--- config.mk ---
export PLATFORM = ihp-sg13g2
export DESIGN_NAME = uart_rx_flat
export DESIGN_NICKNAME = d
export VERILOG_FILES = /design/src/rtl/uart_rx_if.sv /design/src/rtl/uart_rx.sv /design/src/flat_wrapper.sv
export SDC_FILE = /design/constraint.sdc
export NUM_CORES = 1
export LEC_CHECK = 0
export BUFFER_PORTS_ARGS = -buffer_cell sg13g2_buf_2
export CORE_MARGIN = 20
export CORE_UTILIZATION = 35
export CTS_CLUSTER_SIZE = 8
export DETAILED_ROUTE_END_ITERATION = 16
export PLACE_DENSITY = 0.56
export RECOVER_POWER = 25
export SLEW_MARGIN = 0
export SYNTH_ARGS = -nofsm -noshare
export SYNTH_HDL_FRONTEND = slang
export SYNTH_SLANG_ARGS = --single-unit
--- constraint.sdc ---
create_clock -name Clock -period 1.43 [get_ports Clock]
set_input_delay 0.143 -clock Clock [delete_from_list [all_inputs] [get_ports Clock]]
set_output_delay 0.143 -clock Clock [all_outputs]
set_load 0.01 [all_outputs]
--- src/rtl/uart_rx_if.sv ---
// rtl/uart_rx_if.sv - UART receiver serial line and consumer handshake bundle
interface uart_rx_if;
    logic       RxD;
    logic       RxAck;
    logic [7:0] RxData;
    logic       RxReady;
    logic       FrameError;
    logic       Overrun;
    logic       Busy;

    modport master (
        input  RxD, RxAck,
        output RxData, RxReady, FrameError, Overrun, Busy
    );

    modport slave (
        output RxD, RxAck,
        input  RxData, RxReady, FrameError, Overrun, Busy
    );
endinterface

--- src/rtl/uart_rx.sv ---
// rtl/uart_rx.sv - 8N1 UART receiver with sticky ready/overrun/framing flags
module uart_rx #(
    parameter int CLKS_PER_BIT = 434,
    parameter int HALF_BIT     = CLKS_PER_BIT / 2
) (
    input  logic      Clock,
    input  logic      Reset,
    uart_rx_if.master rx
);
    localparam int            CW        = $clog2(CLKS_PER_BIT);
    localparam logic [CW-1:0] BIT_LAST  = CW'(CLKS_PER_BIT - 1);
    localparam logic [CW-1:0] HALF_LAST = CW'(HALF_BIT - 1);

    typedef enum logic [2:0] {RX_IDLE, RX_START, RX_DATA, RX_STOP, RX_BREAK} rx_state_t;
    rx_state_t state, state_next;

    logic          rx_meta, rxs;
    logic [CW-1:0] baud_cnt;
    logic [2:0]    bit_idx;
    logic [7:0]    shift_reg;
    logic [7:0]    rx_data, rx_data_next;
    logic          rx_ready, rx_ready_next;
    logic          frame_error, frame_error_next;
    logic          overrun, overrun_next;
    logic          half_tick, bit_tick, byte_done, stop_bad;

    assign half_tick = (baud_cnt == HALF_LAST);
    assign bit_tick  = (baud_cnt == BIT_LAST);

    always_ff @(posedge Clock) begin
        if (Reset) begin
            rx_meta <= 1'b1;
            rxs     <= 1'b1;
        end else begin
            rx_meta <= rx.RxD;
            rxs     <= rx_meta;
        end
    end

    always_ff @(posedge Clock) begin
        if (Reset) state <= RX_IDLE;
        else       state <= state_next;
    end

    // RX_BREAK holds off start detection until the line has returned high
    always_comb begin
        state_next = state;
        case (state)
            RX_IDLE:  if (!rxs)                        state_next = RX_START;
            RX_START: if (half_tick)                   state_next = rxs ? RX_IDLE : RX_DATA;
            RX_DATA:  if (bit_tick && bit_idx == 3'd7) state_next = RX_STOP;
            RX_STOP:  if (bit_tick)                    state_next = rxs ? RX_IDLE : RX_BREAK;
            RX_BREAK: if (rxs)                         state_next = RX_IDLE;
            default:                                   state_next = RX_IDLE;
        endcase
    end

    // A completing byte wins over a same-cycle acknowledge
    always_comb begin
        byte_done        = (state == RX_STOP) && bit_tick && rxs;
        stop_bad         = (state == RX_STOP) && bit_tick && !rxs;
        rx_data_next     = byte_done ? shift_reg : rx_data;
        rx_ready_next    = byte_done | (rx_ready & ~rx.RxAck);
        overrun_next     = ~rx.RxAck & (overrun | (byte_done & rx_ready));
        frame_error_next = stop_bad | (frame_error & ~rx.RxAck);
    end

    always_ff @(posedge Clock) begin
        if (Reset) begin
            baud_cnt    <= '0;
            bit_idx     <= '0;
            shift_reg   <= '0;
            rx_data     <= '0;
            rx_ready    <= 1'b0;
            frame_error <= 1'b0;
            overrun     <= 1'b0;
        end else begin
            // Terminal-count wrap keeps the bit period exact for non-power-of-two rates
            if (state_next != state || bit_tick) baud_cnt <= '0;
            else                                 baud_cnt <= baud_cnt + CW'(1);
            if (state == RX_START) begin
                bit_idx <= '0;
            end else if (state == RX_DATA && bit_tick) begin
                bit_idx   <= bit_idx + 3'd1;
                shift_reg <= {rxs, shift_reg[7:1]};
            end
            rx_data     <= rx_data_next;
            rx_ready    <= rx_ready_next;
            frame_error <= frame_error_next;
            overrun     <= overrun_next;
        end
    end

    assign rx.RxData     = rx_data;
    assign rx.RxReady    = rx_ready;
    assign rx.FrameError = frame_error;
    assign rx.Overrun    = overrun;
    assign rx.Busy       = (state != RX_IDLE);
endmodule

--- src/flat_wrapper.sv ---
// flat-port wrapper written by rule: the top's interface ports become plain ports
module uart_rx_flat 
#(
    parameter int CLKS_PER_BIT = 434,
    parameter int HALF_BIT     = CLKS_PER_BIT / 2
)
  (Clock, Reset, rx_RxD, rx_RxAck, rx_RxData, rx_RxReady, rx_FrameError, rx_Overrun, rx_Busy);
  uart_rx_if rx_i ();
  input  logic Clock;
  input  logic Reset;
  input wire logic [$bits(rx_i.RxD)-1:0] rx_RxD;
  input wire logic [$bits(rx_i.RxAck)-1:0] rx_RxAck;
  output wire logic [$bits(rx_i.RxData)-1:0] rx_RxData;
  output wire logic [$bits(rx_i.RxReady)-1:0] rx_RxReady;
  output wire logic [$bits(rx_i.FrameError)-1:0] rx_FrameError;
  output wire logic [$bits(rx_i.Overrun)-1:0] rx_Overrun;
  output wire logic [$bits(rx_i.Busy)-1:0] rx_Busy;
  assign rx_i.RxD = rx_RxD;
  assign rx_i.RxAck = rx_RxAck;
  assign rx_RxData = rx_i.RxData;
  assign rx_RxReady = rx_i.RxReady;
  assign rx_FrameError = rx_i.FrameError;
  assign rx_Overrun = rx_i.Overrun;
  assign rx_Busy = rx_i.Busy;
  uart_rx #(.CLKS_PER_BIT(CLKS_PER_BIT), .HALF_BIT(HALF_BIT)) u_core (.Clock(Clock), .Reset(Reset), .rx(rx_i));
endmodule
==> results of run 1 <==
synth_stat cells:
library cell  number
nor2b_1            2
nor4_2             1
nand3_1            5
xor2_1             1
nand2b_1           6
nand2_1           39
a21o_1             2
and4_1             6
or2_1              4
buf_1             10
nor4_1             6
nor2_1             9
a22oi_1            2
dfrbpq_1          36
inv_1              3
or3_1              4
a21oi_1           23
mux2_1             5
and2_1             1
buf_2              1
xnor2_1            5
nand3b_1           2
nor2b_2            1
and3_1             4
tiehi              1
a221oi_1           4
nand4_1            8
o21ai_1            6
nor3_1             4
cell type report:
class	instances	area [sq um]	share of cell area
clock buffer	9	130.6	0.03324
multi-input combinational	150	1502	0.3823
timing repair buffer	29	234.1	0.05956
sequential	36	1764	0.4488
clock inverter	4	21.77	0.005540
tie	36	261.3	0.06648
inverter	3	16.33	0.004155
worst reg2reg max path, stage delays in order, from the launching register on:
cell	delay, ns
dfrbpq_1	0.20
nor2b_1	0.13
nand4_1	0.24
a22oi_1	0.17
and3_1	0.27
mux2_1	0.20
metrics by stage:
step	area (sq um)	hold WS [ns]	cells	util
after floorplan	3618	0.2011	236	-
after global placement	3790	0.2708	254	0.4116
after detailed placement	3790	0.2729	254	0.4116
after CTS	3943	0.04027	267	0.4282
after global routing	3930	0.02905	267	0.4268
final	3930	0.04900	267	0.4268
cells by family (layout without fill, tap and decap cells):
| group | count (synthesis) | count (layout) | synth area share |
|---|---|---|---|
| AO/OA/AOI/OAI | 37 | 37 | 0.1095 |
| buffers and inverters | 14 | 45 | 0.02913 |
| other | 1 | 36 | 0.002158 |
| multiplexers | 5 | 5 | 0.02697 |
| flip-flops | 36 | 36 | 0.5243 |
| XOR/XNOR | 6 | 6 | 0.02589 |
| AND/OR/NAND/NOR | 102 | 102 | 0.2821 |
power by group:
part | internal (W) | switching, W
Clock | 0.000239 | 0.000243
Combinational | 0.0000369 | 0.0000618
Sequential | 0.00137 | 0.00000702
Total | 0.00164 | 0.000312
per-layer routing:
| metal | part of all wire | GRT usage | up-vias | routed length, um |
|---|---|---|---|---|
| Metal3 | 0.47 | 0.07110 | 7 | 2597 |
| Metal4 | 0.0047 | 0 | 0 | 26 |
| Metal1 | - | - | 838 | - |
| Metal5 | 0 | 0 | - | 0 |
| Metal2 | 0.53 | 0.1028 | 673 | 2908 |
timing repair:
item,in CTS,in global routing
endpoints found under the setup margin,0,2
setup buffers,0,0
resized for setup,0,1
how the worst max path moves through the flow:
stage,start,to,slack [ns],depth (start not counted)
floorplan,u_core.baud_cnt[0],u_core.bit_idx[1],0.19,5
global placement,u_core.baud_cnt[8],u_core.baud_cnt[3],0.11,5
detailed placement,u_core.baud_cnt[8],u_core.baud_cnt[3],0.12,5
CTS,u_core.baud_cnt[8],u_core.baud_cnt[4],0.10,5
global route,u_core.baud_cnt[8],u_core.bit_idx[1],0.03,6
finish,u_core.baud_cnt[8],u_core.baud_cnt[4],0.10,5
==> flow_summary.yaml, run 1 <==
worst_setup_path:
  reg2reg_to: "u_core.baud_cnt[4]"
  path_buf_inv: 0
  crit_family: "simple AND/OR/NAND/NOR gates"
  start_kind: "flop"
  r2r_slack_ns: 0.10
  crit_required_ns: 1.54
  path_class: "flop to flop"
  cpMaxStageDelayCell: "and3_1"
  endpoint_kind: "flop"
  worst_path_largest_cell_delay_ns: 0.27
  crit_chain: "nor2b_1 > nand4_1 > a22oi_1 > and3_1 > mux2_1"
  cp_data_arrival_time_ns: 1.43
  critical_path_peak_fanout: 6
  rr_startpoint: "u_core.baud_cnt[8]"
  r2r_cells: 5
clocking:
  cts-root-buf: "buf_4"
  clk_latency_ns: 0.23
  cts.sinks: 36
  numCtsBuffers: 9
  cts_hold_buf: 0
  cts_tree: "done"
  cts_buffer_depth: 2
  clk_pin_slew_ns: 0.04
  htree_levels: 3
global_routing:
  grt_max_degree: 9
  grt_pass1_vias: 1631
  grt_pass1_wl_mm: 9.208
  grt_overflow: 0
  grt_use_total: 0.04257
  antenna_found_initial: 0
detailed_routing:
  vias_per_cell: 5.685
  drc: 0
  dr.first_iter.drc_count: 99
  vias: 1518
  wl_mm: 5.532
  ant_nets: 0
  dr.pass1.iters: 4
  wl_per_cell_um: 20.72
timing:
  hold_viol: 0
  final.setup.worst_slack_ns: 0.1025
  period_share: 0.9283
  finalSetupViolCount: 0
  rsz0062_at_grt: "no"
  slew_headroom: 0.8827
  worstMarginPinSlew_ns: 0.2942
  finalSetupTns_ns: 0
  drv_slew: 0
  period_needed_ns: 1.327
  drv_fanout: 0
  fmax_ghz: 0.7533
  fin_skew_ns: 0.007313
floorplanning:
  core-area_sq_mm: 0.009208
  nWellTaps: 0
  die_area_sq_mm: 0.01905
  fp-row-count: 25
  start_util: 0.3653
  die_w_um: 138.0
  die_h_um: 138.0
  ios: 16
placement:
  gp_congestion: 0.5050
  portBuffers: 15
  place_ws_ns: 0.1191
  hpwl_mm: 4.154
synthesis:
  ys.warnings.count: 1
  syn_avg_cell_area_sq_um: 16.74
  synth_area_sq_mm: 0.003364
  ys_seq_area_frac: 0.5243
  synthTopCellsByArea: "dfrbpq_1 52%, nand2_1 8.4%, a21oi_1 6.2%"
  synthDistinctLibCells: 29
  synth_seq_cells: 36
  synth_top_area_frac: 0.5243
  synth_cells: 201
  synth_top_area_cell: "dfrbpq_1"
worst_hold_path:
  hp-start: "rx_RxAck"
  hold_end: "u_core.rx.Overrun"
  hold_path_class: "input port to flop"
  min_path_cells: 2
final_layout:
  final_layout_size_suffix_gt1_frac: 0.06367
  final_common_cell: "nand2_1"
  fin_nets: 269
  largest_reg_flops: 9
  final_cell_mix: "39 x nand2_1, 36 x dfrbpq_1, 36 x tiehi, 24 x buf_1, 23 x a21oi_1"
  syn_to_final_growth_pct: 16.83
  n_fill_cell: 588
  antenna_cells: 0
flow_run:
  drv_cap: 0
power_and_ir_drop:
  p_total_w: 0.001956
  power_leakage_nw: 337.8
  vdd_ir_drop_max_uv: 5964
  p_per_area_mw_per_mm2: 497.6
run_status:
  status: "complete, no violations"
Power figures use the tool's default switching activity.
==> run 2: changes to the inputs <==
--- a/config.mk
+++ b/config.mk
@@ -10,6 +10,7 @@
 export CORE_UTILIZATION = 35
 export CTS_CLUSTER_SIZE = 8
 export DETAILED_ROUTE_END_ITERATION = 16
+export MAX_ROUTING_LAYER = Metal4
 export PLACE_DENSITY = 0.56
 export RECOVER_POWER = 25
 export SLEW_MARGIN = 0
==> flow_summary.yaml, run 2 (same netlist as run 1, synthesis figures left out) <==
power_and_ir_drop:
  vdd_ir_drop_max_uv: 5912
  internal_power_w: 0.001644
  p_seq_frac: 0.704
  switchingPower_w: 0.0003103
  pwr-share-comb: 0.050
  power_leakage_nw: 337.8
  clockPowerShare: 0.246
  p_per_area_mw_per_mm2: 497.3
  switching_share: 0.1588
detailed_routing:
  wl_mm: 5.496
  ant_nets: 0
  wl_metal4_um: 72
  wl_metal2_mm: 2.845
  dr_wl_metal3_mm: 2.578
  drc: 0
  vias: 1517
  vias_per_cell: 5.682
  dr.pass1.iters: 4
  dr.first_iter.drc_count: 86
  wl_per_cell_um: 20.58
floorplanning:
  die_h_um: 138.0
  nWellTaps: 0
  core-area_sq_mm: 0.009208
  start_util: 0.3653
  ios: 16
  fp-row-count: 25
  die_w_um: 138.0
  die_area_sq_mm: 0.01905
timing:
  finalSetupTns_ns: 0
  period_needed_ns: 1.326
  fmax_ghz: 0.7544
  slew_headroom: 0.8805
  final.setup.worst_slack_ns: 0.1044
  period_share: 0.9270
  hold_viol: 0
  worstMarginPinSlew_ns: 0.2995
  rsz0062_at_grt: "no"
  finalSetupViolCount: 0
  fin_skew_ns: 0.007184
  drv_fanout: 0
  drv_slew: 0
clocking:
  cts_buffer_depth: 2
  cts-root-buf: "buf_4"
  cts.sinks: 36
  clk_latency_ns: 0.23
  clk_pin_slew_ns: 0.04
  cts_tree: "done"
  numCtsBuffers: 9
  htree_levels: 3
global_routing:
  antenna_found_initial: 0
  grt_overflow: 0
  grt_max_degree: 9
  grt_use_total: 0.05921
  grt_pass1_vias: 1642
  grt_pass1_wl_mm: 9.223
worst_setup_path:
  cp_data_arrival_time_ns: 1.43
  endpoint_kind: "flop"
  critical_path_peak_fanout: 6
  r2r_slack_ns: 0.10
  start_kind: "flop"
  crit_required_ns: 1.54
  path_class: "flop to flop"
final_layout:
  final_layout_size_suffix_gt1_frac: 0.06367
  final_common_cell: "nand2_1"
  syn_to_final_growth_pct: 16.83
  n_fill_cell: 588
  final_cell_mix: "39 x nand2_1, 36 x dfrbpq_1, 36 x tiehi, 24 x buf_1, 23 x a21oi_1"
  largest_reg_flops: 9
  antenna_cells: 0
  final_area_sq_mm: 0.003930
  fin_nets: 269
  multiInputGateArea_sq_mm: 0.001502
  regArea_sq_mm: 0.001764
  utilization: 0.4268
placement:
  gp_congestion: 0.6060
  dpl-instance-area_sq_mm: 0.003790
  portBuffers: 15
  place_ws_ns: 0.1191
  hpwl_mm: 4.154
worst_hold_path:
  hold_path_class: "input port to flop"
run_status:
  status: "complete, no violations"
flow_run:
  drv_cap: 0
-- run 2: cell counts in the layout (fill, tap and decap cells not counted) --
Identical to the previous run, type by type.
-- run 2: final cells by class --
class / instances / share of cell area
Clock inverter: 4 / 0.005540
Sequential cell: 36 / 0.4488
Inverter: 3 / 0.004155
Clock buffer: 9 / 0.03324
Multi-Input combinational cell: 150 / 0.3823
Timing Repair Buffer: 29 / 0.05956
Tie cell: 36 / 0.06648
-- run 2: path summary, 6_finish.rpt --
path	depth (start not counted)	end	from
hold reg to reg	1	u_core.rxs	u_core.rx_meta
setup reg to reg	5	u_core.baud_cnt[4]	u_core.baud_cnt[8]
hold / removal	2	u_core.rx.Overrun	rx_RxAck
setup / recovery	5	u_core.baud_cnt[4]	u_core.baud_cnt[8]
-- run 2: metrics by stage --
step | hold slack (ns) | cells | total power (W)
6_report | 0.04913 | 267 | 0.001954
5_1_grt | 0.03006 | 267 | 0.002020
4_1_cts | 0.04027 | 267 | 0.001971
3_5_place_dp | 0.2729 | 254 | 0.001490
3_3_place_gp | 0.2708 | 254 | 0.001490
2_1_floorplan | 0.2011 | 236 | 0.001463
-- run 2: power groups by stage --
stage               clock [W]  combinational, W  sequential, W
CTS                  0.000498         0.0000985        0.00137
global placement            0         0.0000985        0.00139
global route         0.000534          0.000111        0.00137
detailed placement          0         0.0000985        0.00139
floorplan                   0         0.0000708        0.00139
finish               0.000481         0.0000982        0.00137
-- run 2: timing repair --
action	CTS	global route
hold buffers	0	0
resized for setup	0	1
setup buffers	0	0
endpoints found under the setup margin	0	1
-- run 2: critical path: stages (launching register included) --
cell and delay, ns:
dfrbpq_1 0.20, nor2b_1 0.13, nand4_1 0.24, a22oi_1 0.16, and3_1 0.27, mux2_1 0.20
-- run 2: per-layer routing --
layer,part of all wire,global-route usage,up-vias
Metal4,0.013,0,0
Metal1,-,-,839
Metal2,0.52,0.1040,663
Metal3,0.47,0.07001,15
Metal5,0,-,-
